File: src/rtl/pcie_ats_inv_requester.sv
// ATS Invalidate Request issuer with per-ITag completion tracking on snooped CQ beats.
// Optional per-ITag completion timeout is enabled by defining ATS_INV_TIMEOUT_EN.
module pcie_ats_inv_requester #(
  parameter int          AXIS_DATA_WIDTH = 512,
  parameter int          CQ_TUSER_W      = 229,
  parameter int          RQ_TUSER_W      = 183,
  parameter int          NUM_ITAGS       = 32,
  parameter logic [23:0] TIMEOUT_CYCLES  = 24'd1000000,
  parameter logic [7:0]  INV_REQ_CODE    = 8'h01,
  parameter logic [7:0]  INV_CPL_CODE    = 8'h02
) (
  input  logic                         clk,
  input  logic                         rst,
  input  logic                         cmd_valid,
  output logic                         cmd_ready,
  input  logic [63:0]                  cmd_addr,
  input  logic                         cmd_size,
  input  logic                         cmd_global,
  input  logic [15:0]                  cmd_dev_id,
  output logic [AXIS_DATA_WIDTH-1:0]   rq_axis_tdata,
  output logic [AXIS_DATA_WIDTH/8-1:0] rq_axis_tkeep,
  output logic                         rq_axis_tvalid,
  output logic                         rq_axis_tlast,
  output logic [RQ_TUSER_W-1:0]        rq_axis_tuser,
  input  logic                         rq_axis_tready,
  input  logic [AXIS_DATA_WIDTH-1:0]   cq_axis_tdata,
  input  logic                         cq_axis_tvalid,
  input  logic                         cq_axis_tready,
  input  logic [CQ_TUSER_W-1:0]        cq_axis_tuser,
  output logic [NUM_ITAGS-1:0]         itag_busy,
  output logic [NUM_ITAGS-1:0]         done_vec,
  output logic [NUM_ITAGS-1:0]         timeout_vec,
  output logic                         stray_cpl
);

  localparam int KEEP_W = AXIS_DATA_WIDTH / 8;
  localparam logic [KEEP_W-1:0]     RQ_KEEP = KEEP_W'(24'hFF_FFFF);
  localparam logic [RQ_TUSER_W-1:0] RQ_USER = RQ_TUSER_W'(32'h5410_0000);

  typedef enum logic [0:0] {IDLE, SEND} state_t;

  state_t                       r_state;
  state_t                       w_state_next;
  logic                         r_cmd_ready;
  logic                         w_cmd_ready_next;
  logic                         w_accept;
  logic [NUM_ITAGS-1:0]         r_busy;
  logic [NUM_ITAGS-1:0]         w_busy_next;
  logic [NUM_ITAGS-1:0]         r_done;
  logic [NUM_ITAGS-1:0]         w_done_next;
  logic [NUM_ITAGS-1:0]         r_timeout;
  logic [NUM_ITAGS-1:0]         w_timeout_next;
  logic                         r_stray;
  logic                         w_stray_next;
  logic [4:0]                   w_free_itag;
  logic                         w_any_free;
  logic [AXIS_DATA_WIDTH-1:0]   r_tdata;
  logic [AXIS_DATA_WIDTH-1:0]   w_tdata;
  logic [KEEP_W-1:0]            r_tkeep;
  logic                         r_tvalid;
  logic                         r_tlast;
  logic [RQ_TUSER_W-1:0]        r_tuser;
  logic                         w_cq_match;
  logic [31:0]                  w_cpl_vec;
  logic [31:0]                  w_busy32;
  logic [2:0]                   w_cc_rem;
  logic                         w_unused;

  assign w_accept = cmd_valid && r_cmd_ready;

  // Lowest-index free ITag wins: scan downward so the last hit is the lowest.
  always_comb begin
    w_free_itag = '0;
    w_any_free  = 1'b0;
    for (int i = NUM_ITAGS - 1; i >= 0; i--) begin
      if (!r_busy[i]) begin
        w_free_itag = 5'(i);
        w_any_free  = 1'b1;
      end
    end
  end

  always_comb begin
    w_state_next = r_state;
    case (r_state)
      IDLE:    if (w_accept) w_state_next = SEND;
      SEND:    if (rq_axis_tready) w_state_next = IDLE;
      default: w_state_next = IDLE;
    endcase
  end

  assign w_cmd_ready_next = (w_state_next == IDLE) && |(~w_busy_next);

  always_comb begin
    w_tdata           = '0;
    w_tdata[63:48]    = cmd_dev_id;
    w_tdata[74:64]    = 11'd2;
    w_tdata[78:75]    = 4'b1110;
    w_tdata[103:96]   = {3'b000, w_free_itag};
    w_tdata[111:104]  = INV_REQ_CODE;
    w_tdata[114:112]  = 3'b010;
    w_tdata[128]      = cmd_global;
    w_tdata[139]      = cmd_size;
    w_tdata[191:140]  = cmd_addr[63:12];
  end

  assign w_cq_match = cq_axis_tvalid && cq_axis_tready && (cq_axis_tuser[81:80] != 2'b00) &&
                      (cq_axis_tdata[78:75] == 4'b1110) && (cq_axis_tdata[111:104] == INV_CPL_CODE);
  assign w_cpl_vec  = w_cq_match ? cq_axis_tdata[31:0] : 32'd0;
  // CC of 0 encodes 8; the 3-bit wrap of CC-1 yields 7 remaining for that case.
  assign w_cc_rem   = cq_axis_tdata[34:32] - 3'd1;

  always_comb begin
    w_busy32 = '0;
    for (int i = 0; i < NUM_ITAGS; i++) w_busy32[i] = r_busy[i];
  end

  assign w_stray_next = w_cq_match && |(w_cpl_vec & ~w_busy32);

  genvar gi;
  generate
    for (gi = 0; gi < NUM_ITAGS; gi++) begin : g_itag
      logic       w_alloc;
      logic       w_hit;
      logic       w_cpl_retire;
      logic       w_to_retire;
      logic       r_seen;
      logic [2:0] r_rem;

      assign w_alloc      = w_accept && (w_free_itag == 5'(gi));
      assign w_hit        = r_busy[gi] && w_cpl_vec[gi];
      assign w_cpl_retire = w_hit && (r_seen ? (r_rem == 3'd1) : (w_cc_rem == 3'd0));

`ifdef ATS_INV_TIMEOUT_EN
      logic [23:0] r_cnt;
      // A completion retiring in the same cycle takes precedence over the timeout.
      assign w_to_retire = r_busy[gi] && ((r_cnt + 24'd1) == TIMEOUT_CYCLES) && !w_cpl_retire;

      always_ff @(posedge clk or negedge rst) begin
        if (!rst) begin
          r_cnt <= '0;
        end else if (w_alloc) begin
          r_cnt <= '0;
        end else if (r_busy[gi]) begin
          r_cnt <= r_cnt + 24'd1;
        end
      end
`else
      assign w_to_retire = 1'b0;
`endif

      assign w_busy_next[gi]    = w_alloc | (r_busy[gi] & ~w_cpl_retire & ~w_to_retire);
      assign w_done_next[gi]    = w_cpl_retire;
      assign w_timeout_next[gi] = w_to_retire;

      always_ff @(posedge clk or negedge rst) begin
        if (!rst) begin
          r_seen <= 1'b0;
          r_rem  <= '0;
        end else if (w_alloc) begin
          r_seen <= 1'b0;
          r_rem  <= '0;
        end else if (w_hit) begin
          r_seen <= 1'b1;
          r_rem  <= r_seen ? (r_rem - 3'd1) : w_cc_rem;
        end
      end
    end
  endgenerate

  always_ff @(posedge clk or negedge rst) begin
    if (!rst) begin
      r_state     <= IDLE;
      r_cmd_ready <= 1'b0;
      r_busy      <= '0;
      r_done      <= '0;
      r_timeout   <= '0;
      r_stray     <= 1'b0;
      r_tvalid    <= 1'b0;
      r_tdata     <= '0;
      r_tkeep     <= '0;
      r_tlast     <= 1'b0;
      r_tuser     <= '0;
    end else begin
      r_state     <= w_state_next;
      r_cmd_ready <= w_cmd_ready_next;
      r_busy      <= w_busy_next;
      r_done      <= w_done_next;
      r_timeout   <= w_timeout_next;
      r_stray     <= w_stray_next;
      r_tvalid    <= (w_state_next == SEND);
      if (w_accept) begin
        r_tdata <= w_tdata;
        r_tkeep <= RQ_KEEP;
        r_tlast <= 1'b1;
        r_tuser <= RQ_USER;
      end
    end
  end

  assign cmd_ready      = r_cmd_ready;
  assign rq_axis_tdata  = r_tdata;
  assign rq_axis_tkeep  = r_tkeep;
  assign rq_axis_tvalid = r_tvalid;
  assign rq_axis_tlast  = r_tlast;
  assign rq_axis_tuser  = r_tuser;
  assign itag_busy      = r_busy;
  assign done_vec       = r_done;
  assign timeout_vec    = r_timeout;
  assign stray_cpl      = r_stray;

  assign w_unused = ^{cmd_addr[11:0], cq_axis_tdata[AXIS_DATA_WIDTH-1:112], cq_axis_tdata[74:35],
                      cq_axis_tuser[CQ_TUSER_W-1:82], cq_axis_tuser[79:0], w_any_free};

endmodule
File: config.mk
export PLATFORM = ihp-sg13g2
export DESIGN_NAME = pcie_ats_inv_requester
export DESIGN_NICKNAME = d
export VERILOG_FILES = /design/src/rtl/pcie_ats_inv_requester.sv
export SDC_FILE = /design/constraint.sdc
export NUM_CORES = 1
export LEC_CHECK = 0
export BUFFER_PORTS_ARGS = -buffer_cell sg13g2_buf_2
export CORE_AREA = 25 25 545 548
export CTS_BUF_LIST = sg13g2_buf_4 sg13g2_buf_8
export DETAILED_ROUTE_END_ITERATION = 6
export DIE_AREA = 0 0 570 573
export PLACE_DENSITY = 0.42
export SLEW_MARGIN = 20
export SYNTH_ARGS = -nofsm -noshare
export SYNTH_HDL_FRONTEND = slang
export SYNTH_SLANG_ARGS = --single-unit
File: constraint.sdc
create_clock -name clk -period 2.7 [get_ports clk]
set_input_delay 0.54 -clock clk [delete_from_list [all_inputs] [get_ports clk]]
set_output_delay 0.54 -clock clk [all_outputs]
set_load 0.02 [all_outputs]
# Yosys cells after proc, flatten, opt, wreduce, memory -nomap -nowiden
# Index checks and enable logic that the tools add are counted.
[classes] n_mux=228 n_eq_ne=65 reduce_logical=140 n_addsub=33 bitwise=101
[op_table] operator="$mux W3" n=96
[op_table] operator="$mux W5" n=32
[op_table] operator="$logic_and A1 B1 Y1" n=103
[op_table] operator="$sub A3 B1 Y3 const B" n=33
[op_table] operator="$mux W1" n=98
[op_table] operator="$eq A3 B1 Y1 const B" n=32
[op_table] operator="$eq A5 B5 Y1 const B" n=16
[op_table] operator="$reduce_bool A2 Y1" n=33
[op_table] operator="$not A32 Y32" n=2
[op_table] operator="$reduce_or A32 Y1" n=2
[op_table] operator="$eq A5 B4 Y1 const B" n=8
[op_table] operator="$not A1 Y1" n=34
[op_table] operator="$and A1 B1 Y1" n=32
[op_table] operator="$and A32 B32 Y32" n=1
[op_table] operator="$mux W32" n=1
[op_table] operator="$or A1 B1 Y1" n=32
[op_table] operator="$eq A5 B3 Y1 const B" n=4
[op_table] operator="$eq A5 B2 Y1 const B" n=2
[op_table] operator="$eq A8 B2 Y1 const B" n=1
[op_table] operator="$eq A5 B1 Y1 const B" n=1
[op_table] operator="$logic_not A5 Y1" n=1
[op_table] operator="$eq A4 B4 Y1 const B" n=1
[op_table] operator="$logic_not A3 Y1" n=1
[op_table] operator="$pmux W1 S2" n=1
[word_totals] reg_bits=279 output_inout_bits=859 input_bits=829

# Depth between registers and ports, before layout
# Gate-level depths: netlist of the first run.
[logic_depth] word_depth=38 depth_mapped=13 depth_no_buf=9

# Least setup slack after synthesis of the first run
# Ideal clock, no wire load.
[synth_timing] path_kind="input-to-reg" startpoint="input cq_axis_tdata[111]" endpoint="register g_itag[28].r_rem[2]" stages=12 setup_time_ns=0.125 arrival_ns=1.866 slack_ns=0.709 required_time_ns=2.575 cell_sequence="nand2b_1 > nor4_2 > and3_1 > buf_4 > buf_8 > buf_8 > buf_4 > nand3_1 > buf_2 > nor4_1 > o21ai_1 > a21oi_1"
[synth_between] elab_chain_len=5
[synth_rtl] element="start: declaration" line_no="26" rtl="input logic [AXIS_DATA_WIDTH-1:0] cq_axis_tdata,"
[synth_rtl] element="$eq A8 B2 Y1" line_no="108" rtl="(cq_axis_tdata[78:75] == 4'b1110) && (cq_axis_tdata[111:104] == INV_CPL_CODE);"
[synth_rtl] element="$logic_and A1 B1 Y1" line_no="108"
[synth_rtl] element="$mux W32" line_no="109" rtl="assign w_cpl_vec = w_cq_match ? cq_axis_tdata[31:0] : 32'd0;"
[synth_rtl] element="$logic_and A1 B1 Y1" line_no="131" rtl="assign w_hit = r_busy[gi] && w_cpl_vec[gi];"
[synth_rtl] element="$reduce_bool A2 Y1 (no source line)"
[synth_rtl] element="end signal: assignment" line_no="165" rtl="r_rem <= r_seen ? (r_rem - 3'd1) : w_cc_rem;"
[synth_rtl] element="end: declaration" line_no="128" rtl="logic [2:0] r_rem;"
# Every way passes these cells.
# A chain may end at the register's enable or synchronous reset.

# Final worst setup path of the first run
[layout_timing] startpoint="register r_busy[9] (netlist: itag_busy[9])" endpoint="register r_cmd_ready (netlist: cmd_ready)"
[layout_between] elab_chain_len=16
[layout_rtl] element="start: declaration" line_no="47" rtl="logic [NUM_ITAGS-1:0] r_busy;"
[layout_rtl] element="start signal: assignment" line_no="187" rtl="r_busy <= w_busy_next;"
[layout_rtl] element="$mux W5 (10 in a row)" line_no="76" rtl="if (!r_busy[i]) begin"
[layout_rtl] element="$eq A5 B3 Y1" line_no="130" rtl="assign w_alloc = w_accept && (w_free_itag == 5'(gi));"
[layout_rtl] element="$logic_and A1 B1 Y1" line_no="130"
[layout_rtl] element="$or A1 B1 Y1" line_no="152" rtl="assign w_busy_next[gi] = w_alloc | (r_busy[gi] & ~w_cpl_retire & ~w_to_retire);"
[layout_rtl] element="named net w_busy_next[6]" line_no="48" rtl="logic [NUM_ITAGS-1:0] w_busy_next;"
[layout_rtl] element="$not A32 Y32" line_no="92" rtl="assign w_cmd_ready_next = (w_state_next == IDLE) && |(~w_busy_next);"
[layout_rtl] element="$reduce_or A32 Y1" line_no="92"
[layout_rtl] element="$logic_and A1 B1 Y1" line_no="92"
[layout_rtl] element="named net w_cmd_ready_next" line_no="45" rtl="logic w_cmd_ready_next;"
[layout_rtl] element="end signal: assignment" line_no="186" rtl="r_cmd_ready <= w_cmd_ready_next;"
[layout_rtl] element="end: declaration" line_no="44" rtl="logic r_cmd_ready;"
# The timed path passes the listed nets, and every way through them passes these cells.

==> flow_summary.ini, run 1 <==
[synthesis]
yosys-top-cells-area = dfrbpq_1 (43%), buf_1 (19%), o21ai_1 (5.2%)
syn_avg_cell_area_um2 = 13.4
yosysUniqueCellTypes = 36
synth_top_area_share_pct = 42.7
ys_ff_latch = 271
ys_warn_count = 1
synth_flop_cell = dfrbpq_1
syn-cell-area_mm2 = 0.0311
yosys.area.top_type = dfrbpq_1
syn_inst = 2317
ys_seq_area_share_pct = 42.7

[timing]
fin_tns_setup_ns = 0
post-route-period-util_pct = 92.6
slew_viol_final = 0
max_freq_mhz = 400
min_period_ns = 2.50
drv_fanout = 0
tightest_slew_ns = 0.789
rsz0062_at_grt = no
hold_viol = 0
slew_headroom_pct = 68.5
setup_viol_count_final = 0
clock_skew_ns = 0.0200

[cts]
clk_latency_ns = 0.32
cts-root-buf = buf_8
cts_tree = built
cts_htree_levels = 3
postCtsHoldBufs = 0
cts_sinks = 271
cts.clk_slew.worst_paths_ns = 0.04
clockBufferDepth = 3
cts_inserted_buffers = 44

[drt]
drt_iter0_markers = 799
drtPass1Iterations = 5
routed_via_density = 5.23
wirelength_mm = 111
drc_errors = 0
ant_nets = 0
metal3RoutedLength_mm = 62.4
routedWlPerCell_um = 40.9
vias = 14224
wl_metal2_mm = 47.6
wl_metal4_mm = 1.16

[critical_path]
arrival_ns = 2.68
reg2reg_to = cmd_ready
ff2ff_path_depth = 11
cp-end-kind = register
rr_startpoint = itag_busy[9]
critPathKind = register to register
cp_max_fo = 7
required_ns = 2.88
rrSetupSlack_ns = 0.20
startpoint = itag_busy[9]
start_kind = register

[floorplan]
io_pins = 1688
placement_rows = 137
coreArea_mm2 = 0.269
initial_core_util_pct = 11.6
die-height_um = 573
dieArea_mm2 = 0.327
tap_cells = 0
die_w_um = 570

[cells_and_area]
syn_to_final_growth_pct = 13.6
fin_cells = 2719
nNetsFinal = 3539
drive_above_1_share_pct = 14.8

[global_routing]
grt_pass1_wl_mm = 145
grt_usage_pct = 4.14
grt_overflow = 0
grt_pass1_vias = 15271
antenna_found_initial = 1
grt_max_degree = 9

[worst_hold_path]
hold_end = rq_axis_tdata[97]
hold_start = rq_axis_tdata[97]
hold_depth = 2
hold_path.class = register to register

[placement]
dp_hpwl_mm = 96.4
place_congestion = 0.613
post-place-cells = 2662
io_buffer_count = 301

[power]
fin_total_pwr_uw = 12100
pwr_density_cell_mw_per_mm2 = 341
p_leak_uw = 14.7
ir_worst_vdd_mv = 7.49

[status]
status = complete, no violations

[job]
drv_cap = 0
[layout by cell type, fill, tap and decap left out, types with 15 or more instances in the layout]
cell type and n:
inv_1 110, tielo 682, buf_8 54, buf_2 318, nand2b_1 30, nor2_1 145, nor2b_1 44, a21o_1 15
nand3b_1 15, o21ai_1 179, nor3_1 58, buf_1 199, a21oi_1 142, mux2_1 75, a22oi_1 39, nor4_1 20
dfrbpq_1 270, and2_1 42, nand2_1 87, nand3_1 49, nand4_1 46, a221oi_1 21
[how the worst max path moves through the flow]
| stage | cells past startpoint | to |
|---|---|---|
| finish | 11 | cmd_ready |
| CTS | 11 | cmd_ready |
| global route | 11 | cmd_ready |
| global placement | 11 | cmd_ready |
| floorplan | 12 | g_itag[28].r_rem[2] |
| detailed placement | 11 | cmd_ready |
[Yosys cell counts (20+ instances only)]
cell / n
buf_1: 823
dfrbpq_1: 271
o21ai_1: 179
nor2_1: 146
a21oi_1: 142
inv_1: 108
nand2_1: 87
mux2_1: 75
nor3_1: 58
nand3_1: 49
nand4_1: 46
nor2b_1: 44
and2_1: 42
a22oi_1: 39
nand2b_1: 30
buf_2: 24
a221oi_1: 21
nor4_1: 20
[critical path, cell delays in order, from the launching register on]
cell	delay [ns]
dfrbpq_1	0.24
buf_2	0.18
nand3b_1	0.10
nand4_1	0.20
or3_1	0.21
a21o_1	0.19
a221oi_1	0.33
buf_2	0.16
or2_1	0.09
nand4_1	0.31
nor4_2	0.24
a21oi_2	0.11
[routing by layer]
metal   GRT usage, %  part of all wire (%)
Metal2          7.90                    43
Metal3          8.52                    56
Metal4        0.0188                   1.0
Metal5             0                 0.040
[logic make-up after synthesis]
logic type / count (synthesis) / synth area share (%)
buffers and inverters: 971 / 22.8
xor gates and xnor gates: 10 / 0.467
and+or+nand+nor: 590 / 17.2
AOI/OAI and AO/OA: 399 / 12.5
DFF: 271 / 42.7
other: 1 / 0.0233
muxes: 75 / 4.38
[flip-flops by register name, indices dropped and copies added (netlist names)]
signal and cells:
stray_cpl 1, rq_axis_tdata 76, g_itag.r_rem 96, done_vec 32, g_itag.r_seen 32, itag_busy 32
cmd_ready 1, r_state 1
[power breakdown]
group / internal, uW / switching [uW]
sequential: 6150 / 301
combinational: 932 / 2130
clock: 1370 / 1150
total: 8460 / 3580
[area by class of cell]
| class | count | area [um^2] |
|---|---|---|
| multi-input cells | 1074 | 10700 |
| repair buffers | 529 | 4570 |
| tie cells | 682 | 4950 |
| diodes | 2 | 10.9 |
| fillers | 19906 | 234000 |
| flip-flops and latches | 271 | 13300 |
| clock buffers | 50 | 1180 |
| inverters | 108 | 588 |
| clock inverters | 3 | 21.8 |
[per-stage QoR]
stage               hold WS (ns)  util, %  cell area [um^2]  setup slack, ns
finish                     0.287     13.1             35300            0.199
global route               0.308     13.1             35300           0.0547
CTS                        0.288     13.1             35300           0.0184
detailed placement         0.277     12.7             34100           0.0363
global placement           0.272     12.7             34100         -0.00401
floorplan                  0.280        -             36000            0.709
[timing repair]
item	4_1_cts	5_1_grt
endpoints found under the hold margin	0	0
setup buffers	0	2
setup endpoints to repair	0	1
gates resized for setup	0	2
No activity file was read; power rests on OpenSTA's default activity.
==> inputs of run 2 (changes only) <==
--- a/config.mk
+++ b/config.mk
@@ -11,6 +11,7 @@
 export DETAILED_ROUTE_END_ITERATION = 6
 export DIE_AREA = 0 0 570 573
 export PLACE_DENSITY = 0.42
+export RECOVER_POWER = 100
 export SLEW_MARGIN = 20
 export SYNTH_ARGS = -nofsm -noshare
 export SYNTH_HDL_FRONTEND = slang
==> run 2 against run 1 <==
Against the previous run:
- routed wire length down 0.34%
- global-route usage unchanged
- clock skew about the same
- cell count about the same
- cell area down 1.4%
- clock-buffer cell count unchanged
- register-to-register slack about the same
- critical path type unchanged
- critical endpoint unchanged
- largest cell class unchanged
==> flow_summary.ini, run 2 (synthesis gave the netlist of run 1 again) <==
[status]
status = complete, no violations

[timing]
hold_viol = 0
hold_ws_ns = 0.285
slew_viol_final = 0
rsz0062_at_grt = no
setup_viol_count_final = 0
drv_fanout = 0
max_freq_mhz = 402
slew_headroom_pct = 69.5
post-route-period-util_pct = 92.1
min_period_ns = 2.49
tightest_slew_ns = 0.765
clock_skew_ns = 0.0200

[global_routing]
grt_usage_pct = 4.14
metal4_usage_pct = 0.0188
grt_overflow = 0
grt_pass1_wl_mm = 145
grt_pass1_vias = 15271
grt_use_metal2_pct = 7.90
use_metal3_pct = 8.52
grt_max_degree = 9
busiest_layer = Metal3
antenna_found_initial = 1

[placement]
dpl-instance-area_mm2 = 0.0341
post-place-cells = 2662
dp_hpwl_mm = 96.4
io_buffer_count = 301
place_congestion = 0.613

[floorplan]
coreArea_mm2 = 0.269
placement_rows = 137
io_pins = 1688
tap_cells = 0
die_w_um = 570
die-height_um = 573
initial_core_util_pct = 11.6
dieArea_mm2 = 0.327

[critical_path]
cp_max_fo = 7
critPathKind = register to register
start_kind = register
required_ns = 2.88
rr_startpoint = itag_busy[9]
arrival_ns = 2.67
cpMaxStageDelayCell = a221oi_1
cp_cell_sequence = buf_2 > nand3b_1 > nand4_1 > or3_1 > a21o_1 > a221oi_1 > buf_2 > or2_1 > nand4_1 > nor4_2 > a21oi_2
cpPeakStageDelay_ns = 0.33
cp-end-kind = register
startpoint = itag_busy[9]
ff2ff_path_depth = 11
rrSetupSlack_ns = 0.21
reg2reg_to = cmd_ready

[power]
p_leak_uw = 14.7
fin_total_pwr_uw = 11900
pwr_density_cell_mw_per_mm2 = 342
ir_worst_vdd_mv = 4.87

[cells_and_area]
largest_reg_flops = 96
fillers = 19993
fin_cells = 2717
fin_area_mm2 = 0.0348
final_cell_mix = tielo (682), buf_1 (396), dfrbpq_1 (270), o21ai_1 (179), nor2_1 (145)
drive_above_1_share_pct = 7.32
nNetsFinal = 3539
diodes = 0
regMostFlops = g_itag.r_rem
fin_util_pct = 12.9
final_common_cell = tielo
syn_to_final_growth_pct = 12.0

[worst_hold_path]
hold_end = rq_axis_tdata[97]
hold_path.class = register to register
hold_depth = 2
hold_start = rq_axis_tdata[97]

[drt]
routedWlPerCell_um = 40.8
metal3RoutedLength_mm = 62.1
wirelength_mm = 111
routed_via_density = 5.21
wl_metal4_mm = 1.24
drtPass1Iterations = 5
drc_errors = 0
vias = 14159
drt_iter0_markers = 714
wl_metal2_mm = 47.4
ant_nets = 0

[cts]
clk_latency_ns = 0.32
cts_inserted_buffers = 44
cts_htree_levels = 3
cts.clk_slew.worst_paths_ns = 0.04
cts-root-buf = buf_8
clockBufferDepth = 3
cts_tree = built
cts_sinks = 271

[job]
drv_cap = 0
run 2: cell count changes in the layout (fill, tap and decap cells not counted), moves of 2 or more:
cell	delta
antennanp	-2
buf_1	+197
buf_2	-189
buf_4	-5
buf_8	-4
dlygate4sd2_1	+2
nor3_1	+2
nor3_2	-2
run 2: layout make-up:
cell class	instances	area, um^2	area share (%)
Sequential cell	271	13300	38.1
Clock buffer	50	1180	3.39
Multi-Input combinational cell	1074	10700	30.7
Inverter	108	588	1.69
Tie cell	682	4950	14.2
Clock inverter	3	21.8	0.0625
Timing Repair Buffer	529	4100	11.8
run 2: power breakdown:
part | switching (uW) | internal [uW]
clock | 1150 | 1370
sequential | 289 | 6150
combinational | 2120 | 820
total | 3550 | 8340
run 2: what timing repair did:
action	CTS	global route
resized for setup	0	2
setup endpoints to repair	0	1
hold buffers	0	0
setup buffers	0	2
run 2: through the flow:
stage / worst slack, ns / setup TNS, ns
after detailed placement: 0.0363 / 0
final: 0.213 / 0
after CTS: 0.0184 / 0
after floorplan: 0.709 / 0
after global routing: 0.0336 / 0
after global placement: -0.00401 / -0.00401
run 2: worst max path at each step:
stage | slack (ns) | end | cells past startpoint
CTS | 0.02 | cmd_ready | 11
detailed placement | 0.04 | cmd_ready | 11
floorplan | 0.71 | g_itag[28].r_rem[2] | 12
global route | 0.03 | cmd_ready | 10
global placement | -0.004 | cmd_ready | 11
finish | 0.21 | cmd_ready | 11
run 2: worst max-delay path, delay by kind of cell (launching register included):
family	cells	cell delay (ns)
buffers and inverters	2	0.33
DFF	1	0.23
AOI/OAI and AO/OA	3	0.63
and+or+nand+nor	6	1.15
run 2: layer usage:
layer | part of all wire, % | vias up
Metal3 | 56 | 183
Metal2 | 43 | 6673
Metal5 | 0.023 | -
Metal1 | - | 7297
Metal4 | 1.1 | 6
